===== src/rtl/fir_tdm_pkg.sv =====
// ---------------------------------------------------------------------------
// fir_tdm_pkg
// Shared definitions for the TDM FIR tap buffer and the MAC stage that
// consumes its tap vectors.
//   clog2_min1()    : channel-index width helper, never returns 0
//   CHN_W           : channel-index width for the default channel count
//   trk_state_e     : lock state of the channel tracker
//   FIR_TAP_SLICE   : part-select of tap t inside a packed tap vector
//                     (tap 0 = newest sample in the low slice)
// ---------------------------------------------------------------------------
`ifndef FIR_TDM_PKG_SV
`define FIR_TDM_PKG_SV

// Part-select of tap t in a packed vector of w-bit samples.
`define FIR_TAP_SLICE(t, w) (t)*(w) +: (w)

package fir_tdm_pkg;

    // A single-channel system still needs a 1-bit channel field.
    function automatic int clog2_min1(input int n);
        return (n > 1) ? $clog2(n) : 1;
    endfunction

    localparam int NUM_CHN_DEF = 4;
    localparam int NUM_TAP_DEF = 8;
    localparam int DATA_W_DEF  = 16;
    localparam int CHN_W       = clog2_min1(NUM_CHN_DEF);

    typedef enum logic {
        TRK_UNLOCKED = 1'b0,
        TRK_LOCKED   = 1'b1
    } trk_state_e;

endpackage

`endif


===== src/rtl/fir_tdm_chn_tracker.sv =====
// ---------------------------------------------------------------------------
// fir_tdm_chn_tracker
// Follows the TDM channel slot of the incoming sample stream.
//   clk, rst      : clock, synchronous active-high reset
//   valid_i       : sample strobe
//   sync_i        : frame start marker, only meaningful with valid_i
//   flush_i       : drops lock and rewinds the slot pointer
//   accept_o      : current strobe is taken into the history (comb)
//   cur_chn_o     : channel the current strobe belongs to (comb)
//   err_o         : current strobe reveals sync misalignment (comb)
//   state_o       : lock state (debug view)
//   chn_ptr_o     : expected channel of the next strobe (debug view)
// ---------------------------------------------------------------------------
module fir_tdm_chn_tracker
    import fir_tdm_pkg::*;
#(
    parameter int NUM_CHN  = 4,
    parameter int CHN_BITS = clog2_min1(NUM_CHN)
) (
    input  logic                clk,
    input  logic                rst,
    input  logic                valid_i,
    input  logic                sync_i,
    input  logic                flush_i,
    output logic                accept_o,
    output logic [CHN_BITS-1:0] cur_chn_o,
    output logic                err_o,
    output trk_state_e          state_o,
    output logic [CHN_BITS-1:0] chn_ptr_o
);

    localparam logic [CHN_BITS-1:0] LAST_CHN = CHN_BITS'(NUM_CHN - 1);

    trk_state_e          r_state;
    logic [CHN_BITS-1:0] r_chn_ptr;

    logic                w_live;
    logic                w_locked;
    logic                w_accept;
    logic [CHN_BITS-1:0] w_cur;
    logic                w_err;

    always_comb begin
        // Flush outranks a coincident strobe: the sample is simply lost.
        w_live   = valid_i & ~flush_i;
        w_locked = (r_state == TRK_LOCKED);
        // While unlocked only a sync strobe gets in; it establishes lock.
        w_accept = w_live & (w_locked | sync_i);
        w_cur    = sync_i ? '0 : r_chn_ptr;
        // Misalignment: sync in the wrong slot, or slot 0 reached without sync.
        // With a single channel the pointer is always 0, so every locked
        // strobe lacking sync is reported.
        w_err    = w_live & w_locked &
                   (sync_i ? (r_chn_ptr != '0) : (r_chn_ptr == '0));
    end

    always_ff @(posedge clk) begin
        if (rst || flush_i) begin
            r_state   <= TRK_UNLOCKED;
            r_chn_ptr <= '0;
        end else begin
            case (r_state)
                TRK_UNLOCKED: begin
                    if (w_accept) begin
                        r_state   <= TRK_LOCKED;
                        r_chn_ptr <= (w_cur == LAST_CHN) ? '0 : w_cur + CHN_BITS'(1);
                    end
                end
                TRK_LOCKED: begin
                    if (w_accept) begin
                        r_chn_ptr <= (w_cur == LAST_CHN) ? '0 : w_cur + CHN_BITS'(1);
                    end
                end
                default: begin
                    r_state   <= TRK_UNLOCKED;
                    r_chn_ptr <= '0;
                end
            endcase
        end
    end

    assign accept_o  = w_accept;
    assign cur_chn_o = w_cur;
    assign err_o     = w_err;
    assign state_o   = r_state;
    assign chn_ptr_o = r_chn_ptr;

endmodule


===== src/rtl/fir_tdm_tap_buffer.sv =====
// ---------------------------------------------------------------------------
// fir_tdm_tap_buffer
// Per-channel FIR tap delay line fed by the TDM sample-strobe generator.
// Holds the last NUM_TAP samples of every channel and, one cycle after each
// accepted sample, presents that channel's full tap vector to the MAC stage.
//   clk, rst      : clock, synchronous active-high reset
//   valid_i       : sample strobe (no back-pressure, may be high every cycle)
//   sync_i        : frame start (channel 0), qualified by valid_i
//   data_i        : sample, captured when valid_i=1
//   flush_i       : clears histories and lock, wins over valid_i
//   tap_valid_o   : one-cycle pulse, tap vector valid
//   tap_chn_o     : channel of the tap vector
//   tap_data_o    : tap vector, low slice newest, top slice oldest
//   frame_done_o  : pulses with tap_valid_o for the last channel
//   sync_err_o    : one-cycle pulse, aligned with tap_valid_o
//
// Handshake: the interface is valid-only. Every accepted strobe produces
// exactly one tap_valid_o pulse on the following cycle; there is no ready
// and no stall. tap_chn_o/tap_data_o hold between pulses.
// ---------------------------------------------------------------------------
module fir_tdm_tap_buffer
    import fir_tdm_pkg::*;
#(
    parameter  int NUM_CHN  = 4,
    parameter  int NUM_TAP  = 8,
    parameter  int DATA_W   = 16,
    localparam int CHN_BITS = clog2_min1(NUM_CHN)
) (
    input  logic                      clk,
    input  logic                      rst,
    input  logic                      valid_i,
    input  logic                      sync_i,
    input  logic [DATA_W-1:0]         data_i,
    input  logic                      flush_i,
    output logic                      tap_valid_o,
    output logic [CHN_BITS-1:0]       tap_chn_o,
    output logic [NUM_TAP*DATA_W-1:0] tap_data_o,
    output logic                      frame_done_o,
    output logic                      sync_err_o
);

    localparam logic [CHN_BITS-1:0] LAST_CHN = CHN_BITS'(NUM_CHN - 1);

    logic [DATA_W-1:0]         r_hist [NUM_CHN][NUM_TAP];
    logic                      r_tap_valid;
    logic [CHN_BITS-1:0]       r_tap_chn;
    logic [NUM_TAP*DATA_W-1:0] r_tap_data;
    logic                      r_frame_done;
    logic                      r_sync_err;

    logic                      w_accept;
    logic [CHN_BITS-1:0]       w_cur;
    logic                      w_err;
    trk_state_e                w_trk_state;
    logic [CHN_BITS-1:0]       w_chn_ptr;
    logic [DATA_W-1:0]         w_cur_hist [NUM_TAP];
    logic [NUM_TAP*DATA_W-1:0] w_next_vec;

    fir_tdm_chn_tracker #(
        .NUM_CHN  (NUM_CHN),
        .CHN_BITS (CHN_BITS)
    ) u_tracker (
        .clk       (clk),
        .rst       (rst),
        .valid_i   (valid_i),
        .sync_i    (sync_i),
        .flush_i   (flush_i),
        .accept_o  (w_accept),
        .cur_chn_o (w_cur),
        .err_o     (w_err),
        .state_o   (w_trk_state),
        .chn_ptr_o (w_chn_ptr)
    );

    // History of the addressed channel, before this cycle's shift.
    always_comb begin
        for (int t = 0; t < NUM_TAP; t++) begin
            w_cur_hist[t] = '0;
        end
        for (int c = 0; c < NUM_CHN; c++) begin
            if (w_cur == CHN_BITS'(c)) begin
                for (int t = 0; t < NUM_TAP; t++) begin
                    w_cur_hist[t] = r_hist[c][t];
                end
            end
        end
    end

    // Post-shift tap vector: new sample in tap 0, everything else one older.
    always_comb begin
        w_next_vec = '0;
        w_next_vec[`FIR_TAP_SLICE(0, DATA_W)] = data_i;
        for (int t = 1; t < NUM_TAP; t++) begin
            w_next_vec[`FIR_TAP_SLICE(t, DATA_W)] = w_cur_hist[t-1];
        end
    end

    always_ff @(posedge clk) begin
        if (rst || flush_i) begin
            for (int c = 0; c < NUM_CHN; c++) begin
                for (int t = 0; t < NUM_TAP; t++) begin
                    r_hist[c][t] <= '0;
                end
            end
            r_tap_valid  <= 1'b0;
            r_tap_chn    <= '0;
            r_tap_data   <= '0;
            r_frame_done <= 1'b0;
            r_sync_err   <= 1'b0;
        end else begin
            r_tap_valid  <= w_accept;
            r_frame_done <= w_accept & (w_cur == LAST_CHN);
            r_sync_err   <= w_err;
            if (w_accept) begin
                r_tap_chn  <= w_cur;
                r_tap_data <= w_next_vec;
                // Only the addressed channel shifts; the rest hold.
                for (int c = 0; c < NUM_CHN; c++) begin
                    if (w_cur == CHN_BITS'(c)) begin
                        r_hist[c][0] <= data_i;
                        for (int t = 1; t < NUM_TAP; t++) begin
                            r_hist[c][t] <= r_hist[c][t-1];
                        end
                    end
                end
            end
        end
    end

    assign tap_valid_o  = r_tap_valid;
    assign tap_chn_o    = r_tap_chn;
    assign tap_data_o   = r_tap_data;
    assign frame_done_o = r_frame_done;
    assign sync_err_o   = r_sync_err;

endmodule

===== config.mk =====
export PLATFORM = ihp-sg13g2
export DESIGN_NAME = fir_tdm_tap_buffer
export DESIGN_NICKNAME = d
export VERILOG_FILES = /design/src/rtl/fir_tdm_pkg.sv /design/src/rtl/fir_tdm_chn_tracker.sv /design/src/rtl/fir_tdm_tap_buffer.sv
export SDC_FILE = /design/constraint.sdc
export NUM_CORES = 1
export LEC_CHECK = 0
export ABC_AREA = 1
export BUFFER_PORTS_ARGS = -buffer_cell sg13g2_buf_2
export CORE_MARGIN = 30
export CORE_UTILIZATION = 47
export DETAILED_ROUTE_END_ITERATION = 8
export HOLD_SLACK_MARGIN = 0.08
export PLACE_DENSITY = 0.77
export SYNTH_ARGS = -nofsm -noshare
export SYNTH_HDL_FRONTEND = slang
export SYNTH_SLANG_ARGS = --single-unit

===== constraint.sdc =====
create_clock -name clk -period 2.9 [get_ports clk]
set_clock_uncertainty 0.2 [all_clocks]
set_input_delay 0.29 -clock clk [delete_from_list [all_inputs] [get_ports clk]]
set_output_delay 0.29 -clock clk [all_outputs]
set_load 0.005 [all_outputs]

==> results of run 1 <==
## registers in the layout, indices dropped and copies added (netlist names)
name	flops
r_hist	448
tap_chn_o	2
tap_valid_o	1
tap_data_o	128
frame_done_o	1
u_tracker.state_o	1
u_tracker.chn_ptr_o	2
sync_err_o	1
## cell families (layout without fill, tap and decap cells)
| group | count (synthesis) | after routing | share of synthesized area |
|---|---|---|---|
| buf+inv | 348 | 720 | 0.0816 |
| simple gates | 1746 | 1746 | 0.263 |
| compound gates | 521 | 521 | 0.0931 |
| other cells | 1 | 584 | 0.000143 |
| flops | 584 | 584 | 0.562 |
## worst max-delay path: stages
cell	delay, ns
dlygate4sd3_1	0.36
buf_2	0.09
nor2_1	0.30
buf_1	0.34
buf_1	0.21
buf_1	0.20
buf_1	0.19
buf_1	0.15
buf_1	0.19
o21ai_1	0.08
nor2_1	0.06
## cell usage after synthesis, drive strengths merged
| library cell | number |
|---|---|
| dfrbpq | 584 |
| inv | 121 |
| o21ai | 430 |
| tiehi | 1 |
| nor4 | 1 |
| buf | 227 |
| nand3 | 126 |
| nor2b | 229 |
| nor3 | 2 |
| a21oi | 91 |
| nand2 | 1140 |
| nand4 | 16 |
| nor2 | 232 |
## through the flow
stage	total power [mW]	setup WS (ns)	hold WS (ns)	instances
CTS	18.9	0.527	0.0802	4155
finish	18.9	0.453	0.0839	4155
detailed placement	11.6	0.519	0.0770	4035
floorplan	11.5	1.53	0.0666	3783
global placement	11.6	0.586	0.0730	4034
global route	19.2	0.360	0.0943	4155
## how the worst max path moves through the flow
| stage | startpoint | endpoint | slack (ns) |
|---|---|---|---|
| 3_3_place_gp | flush_i | tap_data_o[58]$_SDFFE_PP0P_ | 0.59 |
| 6_report | flush_i | tap_data_o[61]$_SDFFE_PP0P_ | 0.45 |
| 2_1_floorplan | sync_i | r_hist[1][100]$_SDFFCE_PN0P_ | 1.53 |
| 4_1_cts | flush_i | tap_data_o[61]$_SDFFE_PP0P_ | 0.53 |
| 5_1_grt | flush_i | tap_data_o[78]$_SDFFE_PP0P_ | 0.36 |
| 3_5_place_dp | flush_i | tap_data_o[61]$_SDFFE_PP0P_ | 0.52 |
## area by class of cell
cell class	count	area share
clock buffer	97	0.0729
inverter	121	0.0114
multi-input combinational	2267	0.301
sequential	584	0.474
tie	584	0.0703
timing repair buffer	502	0.0701
## timing repair
item,CTS,global route
gates resized for setup,0,0
hold buffers,23,0
hold endpoints to repair,87,0
## power groups by stage
| stage | Clock [mW] | Sequential (mW) | Combinational, mW |
|---|---|---|---|
| 2_1_floorplan | 0 | 11.1 | 0.376 |
| 3_3_place_gp | 0 | 11.1 | 0.477 |
| 3_5_place_dp | 0 | 11.1 | 0.483 |
| 4_1_cts | 7.32 | 11.0 | 0.504 |
| 5_1_grt | 7.62 | 11.0 | 0.582 |
| 6_report | 7.30 | 11.0 | 0.519 |
## routing by layer
| layer | up-vias | wire (µm) | share of wire | track usage |
|---|---|---|---|---|
| Metal2 | 10500 | 58000 | 0.51 | 0.237 |
| Metal4 | 2 | 6400 | 0.056 | 0.00527 |
| Metal3 | 715 | 49200 | 0.43 | 0.149 |
| Metal5 | - | 13 | 0.00011 | 0 |
| Metal1 | 12000 | - | - | - |
==> metrics, run 1 <==
DR WL/cell 27.3 µm; Yosys top cell by area dfrbpq_1; CP required around 2.9 ns; via count roughly 23000; 1st-pass router iterations 5; number of synthesis warnings 1; Worst-Margin Slew between 0.6 and 0.7 ns; DRT iter0 DRCs 1187; unrepaired setup endpoints after global routing no; FF+latch count, synth 584; top post-synthesis cells by area dfrbpq_1, nand2_1, o21ai_1, nor2b_1, buf_8; row cnt 87; Post-CTS Setup Inserts 0; Tapcell Cnt 0; final period demand of the worst path 2.45 ns; area grow syn2layout 18.4%; Crit Path Class input port to flip-flop; hold crit path type flip-flop to flip-flop; FF-to-FF setup slack 0.74 ns; Worst R2R Path Depth 10; Post-Syn Area 50900 µm²; Pwr Density 313 nW/µm²; vias in the first global route 23100; largest net degree at the start of global routing 17; post-layout util 0.558; Crit. End Element flip-flop; post-route design area 60300 µm²; highest-count cells in the layout ignoring fill and taps nand2_1, dfrbpq_1, tiehi; Die Y about 390 µm; Comb pwr share 0.028; CTS tree done; register area share after synthesis 0.562; GRT Overall Usage 0.0954; Final setup viols 0; Starting Density 0.471; post-detailed-placement half-perimeter wirelength 89.5 mm; Avg Inst Size Synth 15.9 µm²; initial antenna violation count 0; Top Ports about 150; Routability Congestion 0.528; H-tree depth reported by CTS 4; Critical Path Start Type input port; Nets 4171; relative slew slack 0.752; top cell type's share of synthesized area 0.562; Max Clk Rate ~410 MHz; Chip Width 389 µm; n_diodes 0; Final TNS setup 0 ns; Sequential Power Share 0.585; Worst Hold Path Cells 2; worst hold start r_hist[2][58]$_SDFFCE_PN0P_; final hold viol count 0; clk sinks between 500 and 600; outcome finished with violations; DR DRC count 0; library cells used by synthesis 21; R2R Path End tap_data_o[81]$_SDFFE_PP0P_; # port buffers between 150 and 200; maximum vdd ir drop 7.20 mV; max-fanout violation count 1; P_sw 2.86 mW; Leak around 3300 nW; Clock Latency Late Sink between 0.3 and 0.4 ns; Sw Ratio 0.151; CTS max path bufs 3; first-pass GRT wire length 169 mm; Vias/cell 5.57; Hold EP r_hist[2][42]$_SDFFCE_PN0P_; CORE AREA around 110000 µm²; crit path DAT 2.46 ns; synthesized instance count 3200; CTS buffer count 90; power share of the clock group 0.387; violated checks max-fanout violations; CTS Root Cell buf_16; residual antenna-violating net count after detailed routing 0; Slew Limit Fails 0; final WL 114 mm; Multi-input gate area 18200 µm²; internal power 16.0 mW; most common cell after layout, fill and taps aside nand2_1; fillers 5868; grt total ovfl 0; Seq. cell area ~29000 µm²; CP Max Fanout 8; DP Area 55500 µm²; Tcrit/Tclk final 0.844; Max-cap violations 0; reg-to-reg startpoint u_tracker.state_o$_SDFF_PP0_; die area 151000 µm²; clk slew on worst S/H paths 0.02 ns; share of cells above drive strength 1 0.0712
Power figures use the tool's default switching activity.
==> inputs of run 2 (changes only) <==
--- a/config.mk
+++ b/config.mk
@@ -5,13 +5,13 @@
 export SDC_FILE = /design/constraint.sdc
 export NUM_CORES = 1
 export LEC_CHECK = 0
-export ABC_AREA = 1
+export ABC_AREA = 0
 export BUFFER_PORTS_ARGS = -buffer_cell sg13g2_buf_2
 export CORE_MARGIN = 30
 export CORE_UTILIZATION = 47
 export DETAILED_ROUTE_END_ITERATION = 8
 export HOLD_SLACK_MARGIN = 0.08
-export PLACE_DENSITY = 0.77
+export PLACE_DENSITY = 0.79
 export SYNTH_ARGS = -nofsm -noshare
 export SYNTH_HDL_FRONTEND = slang
 export SYNTH_SLANG_ARGS = --single-unit
==> constraint.sdc (replaced) <==
create_clock -name clk -period 2.18 [get_ports clk]
set_clock_uncertainty 0.2 [all_clocks]
set_input_delay 0.218 -clock clk [delete_from_list [all_inputs] [get_ports clk]]
set_output_delay 0.218 -clock clk [all_outputs]
set_load 0.005 [all_outputs]
==> run 2 against run 1 <==
- the flow still finishes with violations (max-fanout violations)
- power grew 33%
- setup slack lost 0.28 ns
- design area is 7.5% higher
- critical endpoint is now r_hist[1][70]$_SDFFCE_PN0P_
- wire length up 17%
- flip-flop and latch count unchanged
- count of clock-buffer cells in the layout stayed put
- non-clock buffer count rose by 238
- synthesized cell count is 1.6% lower
- core utilization up 0.92 points
==> metrics, run 2 <==
Setup WS pre-CTS 0.264 ns (-0.255 ns); max-fanout violation count 1 (unchanged); worst hold start r_hist[1][23]$_SDFFCE_PN0P_; Tcrit/Tclk final 0.922; grt total ovfl 0 (unchanged); row cnt 89 (+2.3%); violated checks max-fanout violations; Crit Path Class input port to flip-flop; via count 27100 (+17%); CTS buffer count 90 (unchanged); initial antenna violation count 0 (unchanged); Tapcell Cnt 0 (unchanged); GRT Overall Usage 0.106 (+0.0101); area grow syn2layout 19.0%; Final TNS setup 0 ns (unchanged); Post-CTS Setup Inserts 0 (unchanged); crit path DAT 2.01 ns (-0.45 ns); Routability Congestion 0.528 (+0.11%); top_reg_cell synth dfrbpq_1; share of cells above drive strength 1 0.0846 (+0.0133); crit-path cells dlygate4sd3_1 > buf_2 > nand3b_1 > nor4_2 > buf_8 > buf_1 > buf_1 > nand3_1 > a21oi_1; Yosys top cell by area dfrbpq_1; Crit. End Element flip-flop; Worst R2R Path Depth 7 (-3); FF+latch count, synth 584 (unchanged); most common cell in the netlist a21oi_1; Synth top cells by count a21oi_1, dfrbpq_1, nand2_1, o21ai_1, nand2b_1; DR WL/cell 31.6 µm (+16%); Pwr Density 387 nW/µm² (+24%); most common cell after layout, fill and taps aside a21oi_1; Max Clk Rate 498 MHz; Post-Syn Area 54500 µm² (+6.9%); highest-count cells in the layout ignoring fill and taps a21oi_1, dfrbpq_1, tiehi; top post-synthesis cells by area dfrbpq_1, a21oi_1, nand2_1, o21ai_1, nand2b_1; CTS tree done; hold crit path type flip-flop to flip-flop; Top Ports 154 (unchanged); fillers 6020 (+2.6%); 1st-pass router iterations 5 (unchanged); unrepaired setup endpoints after global routing no; vias in the first global route 26000 (+13%); max reg flops 448 (unchanged); CTS max path bufs 3 (unchanged); final WL 133 mm (+17%); Final setup viols 0 (unchanged); R2R Path End r_hist[1][70]$_SDFFCE_PN0P_; Die Y 400 µm (+2.9%); Clock Latency Late Sink 0.34 ns (about the same); residual antenna-violating net count after detailed routing 0 (unchanged); synthesized instance count 3150 (-1.6%); outcome finished with violations; relative slew slack 0.846 (+0.0939); Max-cap violations 0 (unchanged); final hold viol count 0 (unchanged); FF-to-FF setup slack 0.30 ns (-0.44 ns); CORE AREA 114000 µm² (+5.7%); Avg Inst Size Synth 17.3 µm² (+8.6%); DR DRC count 0 (unchanged); Leak 3440 nW (+4.0%); Resize count post-CTS 0 (unchanged); Critical-path top delay cell dlygate4sd3_1; post-detailed-placement half-perimeter wirelength 105 mm (+17%); H-tree depth reported by CTS 4 (unchanged); DRT iter0 DRCs 2259 (+90%); number of synthesis warnings 1 (unchanged); most used cell, CP buf_1; max incr delay on CP 0.38 ns (+0.02 ns); Vias/cell 6.45 (+16%); final period demand of the worst path 2.01 ns; top cell type's share of synthesized area 0.525 (-0.0365); Reg with most FFs r_hist; Nets 4225 (+1.3%); CTS Root Cell buf_16; library cells used by synthesis 29 (+38%); n_diodes 0 (unchanged); post-cts hold buffer count 22 (-4.3%); register area share after synthesis 0.525 (-0.0365); Chip Width 400 µm (+2.9%); largest net degree at the start of global routing 17 (unchanged); first-pass GRT wire length 197 mm (+16%); reg-to-reg startpoint u_tracker.state_o$_SDFF_PP0_; Hold EP r_hist[1][23]$_SDFFCE_PN0P_; Worst Hold Path Cells 2 (unchanged); maximum vdd ir drop 11.1 mV (+54%); Starting Density 0.476 (+0.00539); clk sinks 584 (unchanged); fin worst setup slack 0.170 ns (-0.283 ns); Worst-Margin Slew 0.386 ns (-0.235 ns); CP required 2.18 ns (-0.73 ns); Critical Path Start Type input port; die area 160000 µm² (+5.9%); Slew Limit Fails 0 (unchanged); CP Max Fanout 8 (unchanged); clk slew on worst S/H paths 0.02 ns (about the same); # port buffers 153 (unchanged)
==> run 2: critical path: cells and delay by family <==
| family | cells | cell delay [ns] |
|---|---|---|
| compound gates | 1 | 0.09 |
| buf+inv | 5 | 1.02 |
| simple gates | 3 | 0.68 |
==> run 2: logic make-up after synthesis <==
| family | share of synthesized area |
|---|---|
| and+or+nand+nor | 0.176 |
| buffers and inverters | 0.0839 |
| DFF | 0.525 |
| muxes | 0.0307 |
| xor gates and xnor gates | 0.000267 |
| other | 0.000133 |
| AOI/OAI and AO/OA | 0.184 |
==> run 2: metal layers <==
metal	vias up	routed length, µm	track usage
Metal1	13200	-	-
Metal2	12600	70600	0.282
Metal3	1321	52100	0.148
Metal4	22	10100	0.00624
Metal5	-	213	0.0000635
==> run 2: final cells by class <==
type | count | area (µm²) | share of cell area
repair buffers | 740 | 6290 | 0.0970
clock buffers | 97 | 4400 | 0.0679
inverters | 2 | 10.9 | 0.000168
tie cells | 584 | 4240 | 0.0654
multi-input cells | 2202 | 21300 | 0.328
flip-flops and latches | 584 | 28600 | 0.441
==> run 2: power by group <==
| part | switching, mW | total, mW | internal (mW) |
|---|---|---|---|
| sequential | 0.0224 | 14.6 | 14.6 |
| clock | 3.28 | 9.74 | 6.46 |
| combinational | 0.527 | 0.752 | 0.224 |
| total | 3.83 | 25.1 | 21.3 |
==> run 2: worst max-delay path by stage <==
stage,cells past startpoint,endpoint,slack (ns),start
6_report,9,r_hist[1][70]$_SDFFCE_PN0P_,0.17,flush_i
5_1_grt,9,r_hist[1][70]$_SDFFCE_PN0P_,0.13,flush_i
4_1_cts,9,r_hist[1][68]$_SDFFCE_PN0P_,0.25,flush_i
3_5_place_dp,8,r_hist[1][68]$_SDFFCE_PN0P_,0.26,flush_i
3_3_place_gp,9,tap_data_o[36]$_SDFFE_PP0P_,0.32,sync_i
2_1_floorplan,9,r_hist[1][102]$_SDFFCE_PN0P_,0.84,flush_i
==> run 2: through the flow <==
stage	area [µm²]	power, mW	hold WS [ns]	cells	util
after floorplan	58700	15.2	0.0730	3733	-
after global placement	60100	15.4	0.0840	4090	0.525
after detailed placement	60100	15.4	0.0897	4090	0.525
after CTS	64800	25.1	0.0934	4209	0.567
after global routing	64800	25.6	0.108	4209	0.567
final	64800	25.1	0.0907	4209	0.567
==> inputs of run 3 (changes only) <==
--- a/config.mk
+++ b/config.mk
@@ -12,6 +12,7 @@
 export DETAILED_ROUTE_END_ITERATION = 8
 export HOLD_SLACK_MARGIN = 0.08
 export PLACE_DENSITY = 0.79
+export RECOVER_POWER = 100
 export SYNTH_ARGS = -nofsm -noshare
 export SYNTH_HDL_FRONTEND = slang
 export SYNTH_SLANG_ARGS = --single-unit
==> run 3 against run 2 <==
- clock power about the same
- design area decreased by 0.65%
- fmax decreased by 2.0%
- the flow still finishes with violations (max-fanout violations)
- first-iteration DRC count increased by 1.2%
- die area unchanged
- sequential share of layout area increased by 0.29 points
==> metrics, run 3 (same netlist as run 2, synthesis figures left out) <==
Pwr Density 389 nW/µm² (+0.56%); 1st-pass router iterations 5 (unchanged); final hold viol count 0 (unchanged); GRT Overall Usage 0.106 (unchanged); Routability Congestion 0.528 (unchanged); Tcrit/Tclk final 0.941 (+0.0193); DR WL/cell 31.5 µm (-0.29%); first-pass GRT wire length 197 mm (unchanged); grt total ovfl 0 (unchanged); max-fanout violation count 1 (unchanged); residual antenna-violating net count after detailed routing 0 (unchanged); hold crit path type flip-flop to flip-flop; Clock Latency Late Sink 0.34 ns (about the same); Top Ports 154 (unchanged); CTS buffer count 90 (unchanged); area grow syn2layout 18.3%; max reg flops 448 (unchanged); clk slew on worst S/H paths 0.02 ns (about the same); vias in the first global route 26000 (unchanged); clk sinks 584 (unchanged); n_diodes 0 (unchanged); Final TNS setup 0 ns (unchanged); CP Max Fanout 8 (unchanged); Nets 4225 (unchanged); Chip Width 400 µm (unchanged); Starting Density 0.476 (unchanged); CTS max path bufs 3 (unchanged); Slew Limit Fails 0 (unchanged); post-detailed-placement half-perimeter wirelength 105 mm (unchanged); Max Clk Rate 487 MHz (-2.0%); relative slew slack 0.849 (+0.00320); Tapcell Cnt 0 (unchanged); CP required 2.19 ns (about the same); Crit Path Class input port to flip-flop; Resize count post-CTS 0 (unchanged); Final setup viols 0 (unchanged); Reg with most FFs r_hist; Die Y 400 µm (unchanged); Max-cap violations 0 (unchanged); most common cell after layout, fill and taps aside a21oi_1; maximum vdd ir drop 11.1 mV (about the same); DRT iter0 DRCs 2285 (+1.2%); outcome finished with violations; post-layout util 0.563 (-0.00367); initial antenna violation count 0 (unchanged); highest-count cells in the layout ignoring fill and taps a21oi_1, buf_1, dfrbpq_1, tiehi, nand2_1; die area 160000 µm² (unchanged); Leak 3440 nW (about the same); CTS Root Cell buf_16; CTS tree done; Design Power 25.1 mW (about the same); fin worst setup slack 0.128 ns (-0.0420 ns); violated checks max-fanout violations; via count 27100 (-0.18%); Min Hold Slack 0.0906 ns (-0.0000915 ns); row cnt 89 (unchanged); largest net degree at the start of global routing 17 (unchanged); crit path DAT 2.06 ns (+0.05 ns); share of cells above drive strength 1 0.0442 (-0.0404); Critical Path Start Type input port; Vias/cell 6.44 (-0.18%); Setup WS pre-CTS 0.264 ns (unchanged); Crit. End Element flip-flop; fillers 6097 (+1.3%); CORE AREA 114000 µm² (unchanged); DR DRC count 0 (unchanged); H-tree depth reported by CTS 4 (unchanged); final period demand of the worst path 2.05 ns (+0.0420 ns); # port buffers 153 (unchanged); Worst-Margin Slew 0.378 ns (-0.00802 ns); final WL 133 mm (-0.29%); unrepaired setup endpoints after global routing no
==> run 3: area by class of cell <==
cell class	count	area, µm²	area share
flip-flops and latches	584	28600	0.444
multi-input cells	2202	21300	0.330
repair buffers	740	5890	0.0915
clock buffers	97	4400	0.0683
tie cells	584	4240	0.0658
inverters	2	10.9	0.000169
==> run 3: timing repair <==
item | 4_1_cts | 5_1_grt
hold buffers | 22 | 0
hold endpoints to repair | 89 | 0
setup buffers | 0 | 0
==> run 3: path summary, 6_finish.rpt <==
path	startpoint	end	slack (ns)	depth (start not counted)
max	sync_i	tap_data_o[36]$_SDFFE_PP0P_	0.13	10
max reg2reg	u_tracker.chn_ptr_o[0]$_SDFFE_PP0P_	tap_data_o[52]$_SDFFE_PP0P_	0.27	7
min	r_hist[1][23]$_SDFFCE_PN0P_	r_hist[1][23]$_SDFFCE_PN0P_	0.09	2
min reg2reg	r_hist[1][23]$_SDFFCE_PN0P_	r_hist[1][23]$_SDFFCE_PN0P_	0.09	2
==> run 3: metrics by stage <==
step                      cell area (µm²)  std cells
after floorplan                     58700       3733
after global placement              60100       4090
after detailed placement            60100       4090
after CTS                           64800       4209
after global routing                64400       4209
final                               64400       4209
==> run 3: metal layers <==
metal / routed length (µm) / vias to the layer above / global-route usage
Metal3: 52200 / 1304 / 0.148
Metal5: 109 / - / 0.0000635
Metal1: - / 13200 / -
Metal2: 70400 / 12600 / 0.282
Metal4: 9870 / 22 / 0.00624
==> run 3: critical path, stage by stage <==
cell	delay, ns
dlygate4sd3_1	0.37
buf_1	0.16
buf_1	0.26
buf_1	0.23
buf_1	0.19
buf_1	0.18
nand3b_1	0.11
a21oi_1	0.07
a221oi_1	0.16
a21oi_1	0.11
==> run 3: power breakdown <==
group | internal [mW] | switching, mW
registers | 14.6 | 0.0216
logic | 0.211 | 0.526
clock network | 6.46 | 3.27
total | 21.3 | 3.82
